## config.mk

```make
export PLATFORM = ihp-sg13g2
export DESIGN_NAME = cam_emu_flat
export DESIGN_NICKNAME = d
export VERILOG_FILES = /design/src/rtl/cam_emu_if.sv /design/src/rtl/cam_emu.sv /design/src/flat_wrapper.sv
export SDC_FILE = /design/constraint.sdc
export NUM_CORES = 1
export LEC_CHECK = 0
export CAP_MARGIN = 20
export CORE_AREA = 22 22 155 158
export DETAILED_ROUTE_END_ITERATION = 7
export DIE_AREA = 0 0 177 180
export DONT_BUFFER_PORTS = 1
export PLACE_DENSITY_LB_ADDON = 0.3
export REMOVE_ABC_BUFFERS = 1
export SLEW_MARGIN = 20
export SYNTH_ARGS = -nofsm -noshare
export SYNTH_HDL_FRONTEND = slang
export SYNTH_SLANG_ARGS = --single-unit
export TNS_END_PERCENT = 10
```

## constraint.sdc

```tcl
create_clock -name pclk -period 3.3 [get_ports pclk]
set_input_delay 0.165 -clock pclk [delete_from_list [all_inputs] [get_ports pclk]]
set_output_delay 0.165 -clock pclk [all_outputs]
set_load 0.02 [all_outputs]
```

## src/rtl/cam_emu_if.sv

```systemverilog
// cam_emu_if: OV7670-style video bus carrying vsync, href and byte-serial pixel data.
interface cam_emu_if;
  logic       vsync;
  logic       href;
  logic [7:0] px_data;
  modport master (output vsync, href, px_data);
  modport slave  (input  vsync, href, px_data);
endinterface

```

## src/rtl/cam_emu.sv

```systemverilog
// cam_emu: test-pattern OV7670 frame generator driving vsync/href/RGB565 bytes on one clock.
module cam_emu #(
  parameter int H_PX      = 160,
  parameter int V_LN      = 120,
  parameter int VS_LINES  = 3,
  parameter int VBP_LINES = 2,
  parameter int VFP_LINES = 2,
  parameter int H_BLANK   = 16
) (
  input  logic         pclk,
  input  logic         rst,
  input  logic         en,
  input  logic [1:0]   pattern,
  input  logic [15:0]  solid_rgb,
  cam_emu_if.master    vid,
  output logic         busy,
  output logic         frame_done,
  output logic [7:0]   frame_cnt
);
  typedef enum logic [2:0] {IDLE, VSYNC, VBP, ACTIVE, VFP} state_t;
  localparam int LINE_LEN = 2*H_PX + H_BLANK;
  localparam int HW = $clog2(LINE_LEN);
  localparam int LW = $clog2(V_LN + VS_LINES + VBP_LINES + VFP_LINES + 1);
  localparam int BAR_W = H_PX/8;
  localparam int BW = $clog2(BAR_W + 1);
  localparam logic [15:0] BARS [8] = '{16'hFFFF, 16'hFFE0, 16'h07FF, 16'h07E0,
                                       16'hF81F, 16'hF800, 16'h001F, 16'h0000};
  state_t state_q, state_d;
  logic [HW-1:0] h_q, h_d;
  logic [LW-1:0] ln_q, ln_d, n_lines;
  logic [BW-1:0] bpx_q, bpx_d;
  logic [2:0]    bar_q, bar_d;
  logic [1:0]    pat_q, pat_d;
  logic [15:0]   solid_q, solid_d, rgb;
  logic          vsync_q, vsync_d, href_q, href_d, busy_q, busy_d, done_q, done_d;
  logic [7:0]    px_q, px_d, cnt_q, cnt_d;
  logic          line_end, last_ln;
  logic [4:0]    x5;
  logic [5:0]    y6;
  // Outputs are registered from the current state, so they trail the FSM by one cycle.
  always_comb begin
    line_end = h_q == HW'(LINE_LEN-1);
    n_lines  = state_q == VSYNC ? LW'(VS_LINES) : state_q == VBP ? LW'(VBP_LINES) :
               state_q == ACTIVE ? LW'(V_LN) : LW'(VFP_LINES);
    last_ln  = line_end && ln_q == n_lines - LW'(1);
    x5       = 5'(h_q >> 1);
    y6       = 6'(ln_q);
    rgb      = pat_q == 2'd0 ? BARS[bar_q] :
               pat_q == 2'd1 ? {x5, y6, x5 + y6[4:0]} :
               pat_q == 2'd2 ? solid_q : {16{x5[3] ^ y6[3]}};
    state_d  = state_q;
    pat_d    = pat_q;
    solid_d  = solid_q;
    h_d      = (state_q == IDLE || line_end) ? '0 : h_q + HW'(1);
    ln_d     = last_ln ? '0 : line_end ? ln_q + LW'(1) : ln_q;
    done_d   = state_q == VFP && last_ln;
    if (last_ln)
      state_d = state_q == VSYNC ? VBP : state_q == VBP ? ACTIVE : state_q == ACTIVE ? VFP : state_q;
    if ((state_q == IDLE || done_d) && en) begin
      state_d = VSYNC;
      pat_d   = pattern;
      solid_d = solid_rgb;
    end else if (done_d) begin
      state_d = IDLE;
    end
    bpx_d = bpx_q;
    bar_d = bar_q;
    if (h_d == '0) begin
      bpx_d = '0;
      bar_d = '0;
    end else if (h_q[0]) begin
      bpx_d = bpx_q == BW'(BAR_W-1) ? '0 : bpx_q + BW'(1);
      bar_d = bpx_q == BW'(BAR_W-1) ? bar_q + 3'd1 : bar_q;
    end
    vsync_d = state_q == VSYNC;
    href_d  = state_q == ACTIVE && h_q < HW'(2*H_PX);
    px_d    = href_d ? (h_q[0] ? rgb[7:0] : rgb[15:8]) : '0;
    busy_d  = state_q != IDLE;
    cnt_d   = cnt_q + {7'd0, done_d};
  end
  always_ff @(posedge pclk or negedge rst) begin
    if (!rst) begin
      state_q <= IDLE;
      h_q     <= '0;
      ln_q    <= '0;
      bpx_q   <= '0;
      bar_q   <= '0;
      pat_q   <= '0;
      solid_q <= '0;
      vsync_q <= 1'b0;
      href_q  <= 1'b0;
      px_q    <= '0;
      busy_q  <= 1'b0;
      done_q  <= 1'b0;
      cnt_q   <= '0;
    end else begin
      state_q <= state_d;
      h_q     <= h_d;
      ln_q    <= ln_d;
      bpx_q   <= bpx_d;
      bar_q   <= bar_d;
      pat_q   <= pat_d;
      solid_q <= solid_d;
      vsync_q <= vsync_d;
      href_q  <= href_d;
      px_q    <= px_d;
      busy_q  <= busy_d;
      done_q  <= done_d;
      cnt_q   <= cnt_d;
    end
  end
  assign vid.vsync   = vsync_q;
  assign vid.href    = href_q;
  assign vid.px_data = px_q;
  assign busy        = busy_q;
  assign frame_done  = done_q;
  assign frame_cnt   = cnt_q;
endmodule

```

## src/flat_wrapper.sv

```systemverilog
// flat-port wrapper written by rule: the top's interface ports become plain ports
module cam_emu_flat 
#(
  parameter int H_PX      = 160,
  parameter int V_LN      = 120,
  parameter int VS_LINES  = 3,
  parameter int VBP_LINES = 2,
  parameter int VFP_LINES = 2,
  parameter int H_BLANK   = 16
)
  (pclk, rst, en, pattern, solid_rgb, busy, frame_done, frame_cnt, vid_vsync, vid_href, vid_px_data);
  cam_emu_if vid_i ();
  input  logic pclk;
  input  logic rst;
  input  logic en;
  input  logic [1:0] pattern;
  input  logic [15:0] solid_rgb;
  output logic busy;
  output logic frame_done;
  output logic [7:0] frame_cnt;
  output wire logic [$bits(vid_i.vsync)-1:0] vid_vsync;
  output wire logic [$bits(vid_i.href)-1:0] vid_href;
  output wire logic [$bits(vid_i.px_data)-1:0] vid_px_data;
  assign vid_vsync = vid_i.vsync;
  assign vid_href = vid_i.href;
  assign vid_px_data = vid_i.px_data;
  cam_emu #(.H_PX(H_PX), .V_LN(V_LN), .VS_LINES(VS_LINES), .VBP_LINES(VBP_LINES), .VFP_LINES(VFP_LINES), .H_BLANK(H_BLANK)) u_core (.pclk(pclk), .rst(rst), .en(en), .pattern(pattern), .solid_rgb(solid_rgb), .vid(vid_i), .busy(busy), .frame_done(frame_done), .frame_cnt(frame_cnt));
endmodule
```

==> run metrics, run 1 <==
Wirelength per Cell=27.1 um; worst r2r dst=u_core.solid_q[10]; Die Height=180 um; Resize count post-CTS=0; cts bufs inserted=17; Min-Delay Endpoint=u_core.state_q[0]; DR vias=2,522; Netlist Area Pre-Place=0.00608 mm2; fmax=530 MHz; Hold Path Cell Cnt=3; Reg clk slew, reported paths=0.03 ns; most common cell after layout, fill and taps aside=dfrbpq_1; Total Wirelength=10,900 um; most frequent CP cell=nand4_1; largest area contributor in the netlist=dfrbpq_1; failing checks=fanout limit; Arr. time, crit path=2.10 ns; Final Setup Violations=0; clk root buf=buf_4; Mean Syn Cell Area=17.9 um2; R2R Path Start=u_core.h_q[2]; Leak=0.700 uW; Worst setup EP type=flop; Max Root-Sink Buffers=2; Diodes inserted=0; Worst Path Required=3.51 ns; Core Util, Final=0.393; hpwl dp=7540 um; R2R Setup Slk=1.41 ns; critical path class=flop to flop; hold_sp=en; die area=0.0319 mm2; DR pass1 iterations=4; Tmin final=1.89 ns; Well Taps=0; Final Max Tran Viols=0; DRC viols=0; HP Class=input pin to flop; Layout Nets=410; worst reg2reg path depth=6; clock skew=0.00439 ns; Worst-Skew Late Latency=0.33 ns; largest net degree at the start of global routing=39; number of vias per cell=6.27; Post-Place Cells=340; # clock sinks=65; most frequent cells in the layout=dfrbpq_1 (65), nor2_1 (39), inv_1 (29); CTS tree=built; Fill cells=1,103; row cnt=35; critical path, cell by cell=nand4_1 > nor4_2 > nand4_1 > a21oi_2 > buf_1 > mux2_1; Hold Vio Cnt, Final=0; Area after DPL=0.00601 mm2; TNS Setup=0 ns; unrepaired setup endpoints after global routing=false; Worst path slowest cell=nor4_2; yosys warns=1; status=finished with violations; post-synthesis instance total=340; vias in the first global route=2,593; #FFs+latches synth=65; final instance area=0.00688 mm2; max incr delay on CP=0.33 ns; core area=0.0175 mm2; fin cells=402; Synth top area share=0.524; most common flop cell mapped by yosys=dfrbpq_1; fin crit share=0.572; # H-tree levels=4; peak supply drop=5830 uV; remaining antenna violation count=0; total of max-cap violations=0; GPL Wtd Cong=0.475; initial antenna violation count=0; top area cells in the synthesized netlist=dfrbpq_1 (52%), mux2_1 (5.4%), nor2_1 (4.7%); Area Overhead vs Synth=13.3%; Post-CTS Setup Repair Bufs=0; IO Pins=41; ratio of total power to cell area=314 mW/mm2; global route overflow=0; CP max FO=8; Die W=177 um; register area share after synthesis=0.524; crit path launch type=flop; Pwr Total=2160 uW; Worst-Margin Slew=0.402 ns; Initial Util=0.347; global-route wire length before repair=16,700 um; Initial DRC Count=104; relative slew slack=0.840; Total GRT Usage=0.0470; layout cell share with drive strength beyond 1=0.0597; port bufs=0; Netlist cell types=33; max-fanout violation count=1
power breakdown:
group          total, uW  internal [uW]  switching, uW
clock network        614            379            235
registers           1280           1200           75.8
logic                266            127            140
area by class of cell:
class                           count  area [um2]  share of cell area
Timing Repair Buffer               46         515              0.0749
Clock buffer                       17         392              0.0569
Inverter                           14        76.2              0.0111
Multi-Input combinational cell    245        2630               0.383
Sequential cell                    65        3180               0.463
Clock inverter                     15        81.6              0.0119
Yosys cell counts, types with 2 or more instances:
| cell type | count |
|---|---|
| a21o_1 | 3 |
| a21oi_1 | 11 |
| a221oi_1 | 10 |
| a22oi_1 | 5 |
| and2_1 | 8 |
| and3_1 | 2 |
| buf_1 | 10 |
| buf_2 | 3 |
| dfrbpq_1 | 65 |
| inv_1 | 14 |
| mux2_1 | 18 |
| nand2_1 | 22 |
| nand2b_1 | 7 |
| nand3_1 | 17 |
| nand3b_1 | 2 |
| nand4_1 | 13 |
| nor2_1 | 39 |
| nor2b_1 | 10 |
| nor3_1 | 9 |
| nor4_2 | 2 |
| o21ai_1 | 23 |
| or2_1 | 3 |
| xnor2_1 | 19 |
| xor2_1 | 16 |
worst max-delay path, delay by kind of cell (launching register included):
| kind | cells | cell delay (ns) |
|---|---|---|
| buffers and inverters | 1 | 0.27 |
| and+or+nand+nor | 3 | 0.85 |
| DFF | 1 | 0.25 |
| AOI/OAI and AO/OA | 1 | 0.19 |
| muxes | 1 | 0.21 |
metrics by stage:
stage,hold slack [ns],setup slack [ns]
floorplan,0.262,1.66
finish,0.0619,1.41
global route,0.0373,1.24
detailed placement,0.295,1.42
global placement,0.295,1.56
CTS,0.0515,1.40
cell families (layout without fill, tap and decap cells):
kind of cell	after synthesis	after routing	share of synthesized area
and+or+nand+nor	139	139	0.204
DFF	65	65	0.524
AOI/OAI and AO/OA	53	53	0.0922
xor gates and xnor gates	35	35	0.0836
buffers and inverters	30	92	0.0427
muxes	18	18	0.0537
repair_timing:
item                       CTS  global route
setup endpoints to repair    0             0
hold endpoints to repair    56             0
hold buffers                20             0
state kept, by name (all words and copies together) (netlist names):
signal / flops
u_core.vid.vsync: 1
u_core.bpx_q: 5
u_core.pat_q: 2
u_core.frame_done: 1
u_core.frame_cnt: 8
u_core.busy: 1
u_core.h_q: 9
u_core.bar_q: 3
u_core.vid.px_data: 8
u_core.solid_q: 16
u_core.vid.href: 1
u_core.ln_q: 7
u_core.state_q: 3
how the worst max path moves through the flow:
stage,startpoint,slack [ns],to
floorplan,u_core.h_q[0],1.66,u_core.pat_q[0]
global placement,u_core.h_q[2],1.56,u_core.solid_q[2]
detailed placement,u_core.h_q[2],1.42,u_core.solid_q[15]
CTS,u_core.h_q[2],1.40,u_core.solid_q[10]
global route,u_core.h_q[1],1.24,u_core.pat_q[0]
finish,u_core.h_q[2],1.41,u_core.solid_q[10]
layer usage:
metal,GRT usage,vias up,wire [um]
Metal2,0.118,1156,5910
Metal1,-,1341,-
Metal3,0.0741,25,4900
Metal4,0,0,94
Metal5,0,-,0
Power figures use the tool's default switching activity.
==> inputs of run 2 (changes only) <==
==> constraint.sdc (replaced) <==
create_clock -name pclk -period 2 [get_ports pclk]
set_input_delay 0.1 -clock pclk [delete_from_list [all_inputs] [get_ports pclk]]
set_output_delay 0.1 -clock pclk [all_outputs]
set_load 0.02 [all_outputs]
==> run metrics, run 2 (synthesized netlist as in run 1, its figures left out) <==
status=finished with violations; failing checks=fanout limit; TNS Setup=0 ns (unchanged); Worst-Margin Slew=0.423 ns (+0.0213 ns); cts bufs inserted=17 (unchanged); Die Height=180 um (unchanged); Resize count post-CTS=0 (unchanged); global route overflow=0 (unchanged); row cnt=35 (unchanged); GPL Wtd Cong=0.486 (+2.2%); Diodes inserted=0 (unchanged); multi-input logic area=0.00263 mm2 (unchanged); Tmin final=1.75 ns (-0.143 ns); Total GRT Usage=0.0482 (+0.00120); core area=0.0175 mm2 (unchanged); Pwr Total=3560 uW (+65%); Worst setup EP type=flop; relative slew slack=0.831 (-0.00851); # H-tree levels=4 (unchanged); Arr. time, crit path=1.96 ns (-0.14 ns); Max Root-Sink Buffers=2 (unchanged); fin worst setup slack=0.255 ns (-1.16 ns); Initial DRC Count=106 (+1.9%); # clock sinks=65 (unchanged); remaining antenna violation count=0 (unchanged); Total Wirelength=11,200 um (+2.9%); clk root buf=buf_4; critical path class=flop to flop; IO Pins=41 (unchanged); CTS tree=built; ratio of total power to cell area=515 mW/mm2 (+64%); most flop-heavy register=u_core.solid_q; Final Setup Violations=0 (unchanged); Regs by FF count=u_core.solid_q (16), u_core.h_q (9); clock skew=0.00453 ns (+0.000148 ns); die area=0.0319 mm2 (unchanged); Worst Path Required=2.22 ns (-1.29 ns); Reg area=0.00318 mm2 (unchanged); port bufs=0 (unchanged); pre-CTS setup slack=0.257 ns (-1.16 ns); number of vias per cell=6.35 (+1.2%); Fill cells=1,088 (-1.4%); HP Class=input pin to flop; fmax=573 MHz (+8.2%); max-fanout violation count=1 (unchanged); peak supply drop=2940 uV (-50%); fin cells=406 (+1.0%); Wirelength per Cell=27.6 um (+1.9%); DR pass1 iterations=4 (unchanged); fin crit share=0.873 (+0.301); vias in the first global route=2,655 (+2.4%); total of max-cap violations=0 (unchanged); Reg clk slew, reported paths=0.03 ns (about the same); global-route wire length before repair=17,300 um (+3.2%); Layout Nets=414 (+0.98%); initial antenna violation count=0 (unchanged); unrepaired setup endpoints after global routing=false; Well Taps=0 (unchanged); Die W=177 um (unchanged); Hold Vio Cnt, Final=0 (unchanged); Post-CTS Setup Repair Bufs=0 (unchanged); Leak=0.700 uW (about the same); DRC viols=0 (unchanged); crit path launch type=flop; most frequent cells in the layout=dfrbpq_1 (65), nor2_1 (39), inv_1 (29), buf_1 (29), o21ai_1 (23); Hold Slack=0.0738 ns (+0.0118 ns); largest net degree at the start of global routing=66 (+69%); Final Max Tran Viols=0 (unchanged); most common cell after layout, fill and taps aside=dfrbpq_1; CP max FO=8 (unchanged); Worst-Skew Late Latency=0.34 ns (about the same); layout cell share with drive strength beyond 1=0.0616 (+0.00187); Post-Place Cells=343 (+0.88%); Initial Util=0.347 (unchanged); max reg flops=16 (unchanged); hpwl dp=7770 um (+3.0%); DR vias=2,578 (+2.2%); Area Overhead vs Synth=13.8%
-- run 2: cell types whose count changed in the layout (fill, tap and decap cells not counted) --
cell   delta
buf_2     +1
buf_1     +3
-- run 2: power breakdown --
part / switching (uW) / internal, uW
sequential: 125 / 1990
combinational: 231 / 210
clock: 385 / 625
total: 741 / 2820
-- run 2: worst paths after layout --
| path | from | to | slack (ns) | depth (start not counted) |
|---|---|---|---|---|
| hold / removal | en | u_core.solid_q[8] | 0.07 | 3 |
| max in group asynchronous | rst | u_core.h_q[6] | 1.02 | 5 |
| hold reg to reg | u_core.ln_q[0] | u_core.state_q[1] | 0.31 | 1 |
| setup reg to reg | u_core.ln_q[4] | u_core.solid_q[15] | 0.25 | 7 |
| setup / recovery | u_core.ln_q[4] | u_core.solid_q[15] | 0.25 | 7 |
| min in group asynchronous | rst | u_core.frame_cnt[3] | 0.63 | 3 |
-- run 2: stage by stage --
stage	utilization	area, um2
floorplan	-	5890
global placement	0.344	6030
detailed placement	0.344	6030
CTS	0.390	6830
global route	0.394	6910
finish	0.394	6910
-- run 2: layer usage --
layer,wire length [um],track usage,up-vias
Metal1,-,-,1352
Metal2,6120,0.123,1198
Metal3,4890,0.0750,28
Metal4,206,0,0
Metal5,0,0,-
-- run 2: critical path, cell delays in order, from the launching register on --
cell and delay [ns]:
dfrbpq_1 0.24, nor4_2 0.20, a21oi_1 0.10, o21ai_1 0.17
nand4_1 0.21, a21oi_2 0.29, buf_2 0.23, mux2_1 0.19
-- run 2: timing repair --
item,CTS,global route
hold buffers,20,0
endpoints found under the setup margin,0,0
endpoints found under the hold margin,84,0
-- run 2: cell type report --
class / instances / area share
Clock buffer: 17 / 0.0567
Clock inverter: 15 / 0.0118
Inverter: 14 / 0.0110
Multi-Input combinational cell: 245 / 0.381
Sequential cell: 65 / 0.461
Timing Repair Buffer: 50 / 0.0790
==> inputs of run 3 (changes only) <==
--- a/config.mk
+++ b/config.mk
@@ -6,9 +6,9 @@
 export NUM_CORES = 1
 export LEC_CHECK = 0
 export CAP_MARGIN = 20
-export CORE_AREA = 22 22 155 158
+export CORE_AREA = 22 22 179 182
 export DETAILED_ROUTE_END_ITERATION = 7
-export DIE_AREA = 0 0 177 180
+export DIE_AREA = 0 0 201 204
 export DONT_BUFFER_PORTS = 1
 export PLACE_DENSITY_LB_ADDON = 0.3
 export REMOVE_ABC_BUFFERS = 1
==> run metrics, run 3 (synthesized netlist as in run 1, its figures left out) <==
status=finished with violations; failing checks=fanout limit; ratio of total power to cell area=588 mW/mm2 (+14%); most flop-heavy register=u_core.solid_q; Core Util, Final=0.292 (-0.103); Total GRT Usage=0.0391 (-0.00909); critical path, cell by cell=nor4_2 > a21oi_1 > o21ai_1 > nand4_1 > a21oi_2 > buf_1 > mux2_1; critical path class=flop to flop; largest net degree at the start of global routing=35 (-47%); GPL Wtd Cong=0.462 (-4.9%); Diodes inserted=0 (unchanged); Cell Int Power=3410 uW (+21%); remaining antenna violation count=0 (unchanged); DRC viols=0 (unchanged); fin crit share=0.863 (-0.00993); relative slew slack=0.850 (+0.0187); Total Wirelength=11,800 um (+5.3%); Worst Path Required=2.18 ns (-0.04 ns); combinational share of power=0.104 (-0.020); Worst-Skew Late Latency=0.29 ns (-0.05 ns); port bufs=0 (unchanged); # clock sinks=65 (unchanged); Die W=201 um (+14%); max-fanout violation count=1 (unchanged); clock skew=0.00355 ns (-0.000987 ns); unrepaired setup endpoints after global routing=false; Leak=1.14 uW (+63%); Final Setup Violations=0 (unchanged); CP max FO=8 (unchanged); most frequent cells in the layout=dfrbpq_1 (65), nor2_1 (39), inv_1 (29); IO Pins=41 (unchanged); max incr delay on CP=0.25 ns (-0.04 ns); # H-tree levels=4 (unchanged); Clk pwr share=0.400 (+0.116); die area=0.0410 mm2 (+29%); Net Sw Frac=0.199 (-0.00939); number of vias per cell=6.30 (-0.82%); global route overflow=0 (unchanged); hpwl dp=8290 um (+6.7%); Reg clk slew, reported paths=0.03 ns (about the same); Hold Vio Cnt, Final=0 (unchanged); Hold Slack=0.0324 ns (-0.0414 ns); HP Class=input pin to flop; R2R Setup Slk=0.27 ns (+0.02 ns); Wirelength per Cell=29.3 um (+6.1%); crit path launch type=flop; Initial Util=0.245 (-0.102); CTS tree=built; most common cell after layout, fill and taps aside=dfrbpq_1; Tmin final=1.73 ns (-0.0199 ns); fin worst setup slack=0.274 ns (+0.0199 ns); CP top delay family=compound AO/OA/AOI/OAI gates; Well Taps=0 (unchanged); Initial DRC Count=103 (-2.8%); initial antenna violation count=0 (unchanged); Arr. time, crit path=1.90 ns (-0.06 ns); pre-CTS setup slack=0.265 ns (+0.00757 ns); Worst-Margin Slew=0.376 ns (-0.0468 ns); sequential power share=0.495 (-0.098); global-route wire length before repair=17,800 um (+3.0%); switching power=846 uW (+14%); Final Max Tran Viols=0 (unchanged); Area Overhead vs Synth=19.3%; cts bufs inserted=17 (unchanged); vias in the first global route=2,640 (-0.56%); clk root buf=buf_8; peak supply drop=4000 uV (+36%); Max Root-Sink Buffers=2 (unchanged); core area=0.0248 mm2 (+42%); Worst path slowest cell=dfrbpq_1; WP buf/inv=1 (unchanged); Regs by FF count=u_core.solid_q (16), u_core.h_q (9); DR pass1 iterations=4 (unchanged); TNS Setup=0 ns (unchanged); Die Height=204 um (+13%); Worst setup EP type=flop; row cnt=42 (+20%); fmax=580 MHz (+1.2%); max reg flops=16 (unchanged); Layout Nets=411 (-0.72%); DR vias=2,538 (-1.6%); layout cell share with drive strength beyond 1=0.0596 (-0.00202); Resize count post-CTS=0 (unchanged); total of max-cap violations=0 (unchanged)
[run 3: cell types whose count changed in the layout (fill, tap and decap cells not counted), sizes merged]
cell / delta
buf: -3
[run 3: layer usage]
metal   vias to the layer above  wire length [um]  GRT usage
Metal5                        -                 0          0
Metal4                        0               234          0
Metal3                       44              5140     0.0601
Metal2                     1157              6450      0.100
Metal1                     1337                 -          -
[run 3: final timing paths]
kind / start / end / depth (start not counted)
setup reg to reg: u_core.ln_q[4] / u_core.pat_q[0] / 7
setup / recovery: u_core.ln_q[4] / u_core.pat_q[0] / 7
min in group asynchronous: rst / u_core.ln_q[6] / 2
hold reg to reg: u_core.solid_q[3] / u_core.solid_q[3] / 1
hold / removal: en / u_core.state_q[0] / 3
max in group asynchronous: rst / u_core.h_q[8] / 4
[run 3: power groups by stage]
stage                     Combinational [uW]  Clock [uW]  Sequential, uW
after floorplan                          298           0            2110
after global placement                   395           0            2120
after detailed placement                 395           0            2130
after CTS                                442        1740            2120
after global routing                     494        1790            2130
final                                    445        1710            2110
[run 3: area by class of cell]
type / instances / area (um2)
repair buffers: 47 / 523
clock inverters: 15 / 81.6
clock buffers: 17 / 749
multi-input cells: 245 / 2630
flip-flops and latches: 65 / 3180
fillers: 1661 / 17600
inverters: 14 / 76.2
[run 3: metrics by stage]
step | power (uW) | instance area (um2) | cells
detailed placement | 2520 | 6020 | 341
CTS | 4290 | 7170 | 393
finish | 4260 | 7250 | 403
global route | 4420 | 7250 | 403
floorplan | 2410 | 5890 | 324
global placement | 2520 | 6020 | 341
[run 3: timing repair]
action                    CTS  global route
setup buffers               0             0
hold buffers               20             0
hold endpoints to repair   49             0
[run 3: worst register-to-register path: cells and delay by family, from the launching register on]
kind | cells | stage delay, ns
muxes | 1 | 0.21
buffers and inverters | 1 | 0.25
and+or+nand+nor | 2 | 0.42
AOI/OAI and AO/OA | 3 | 0.48
DFF | 1 | 0.25
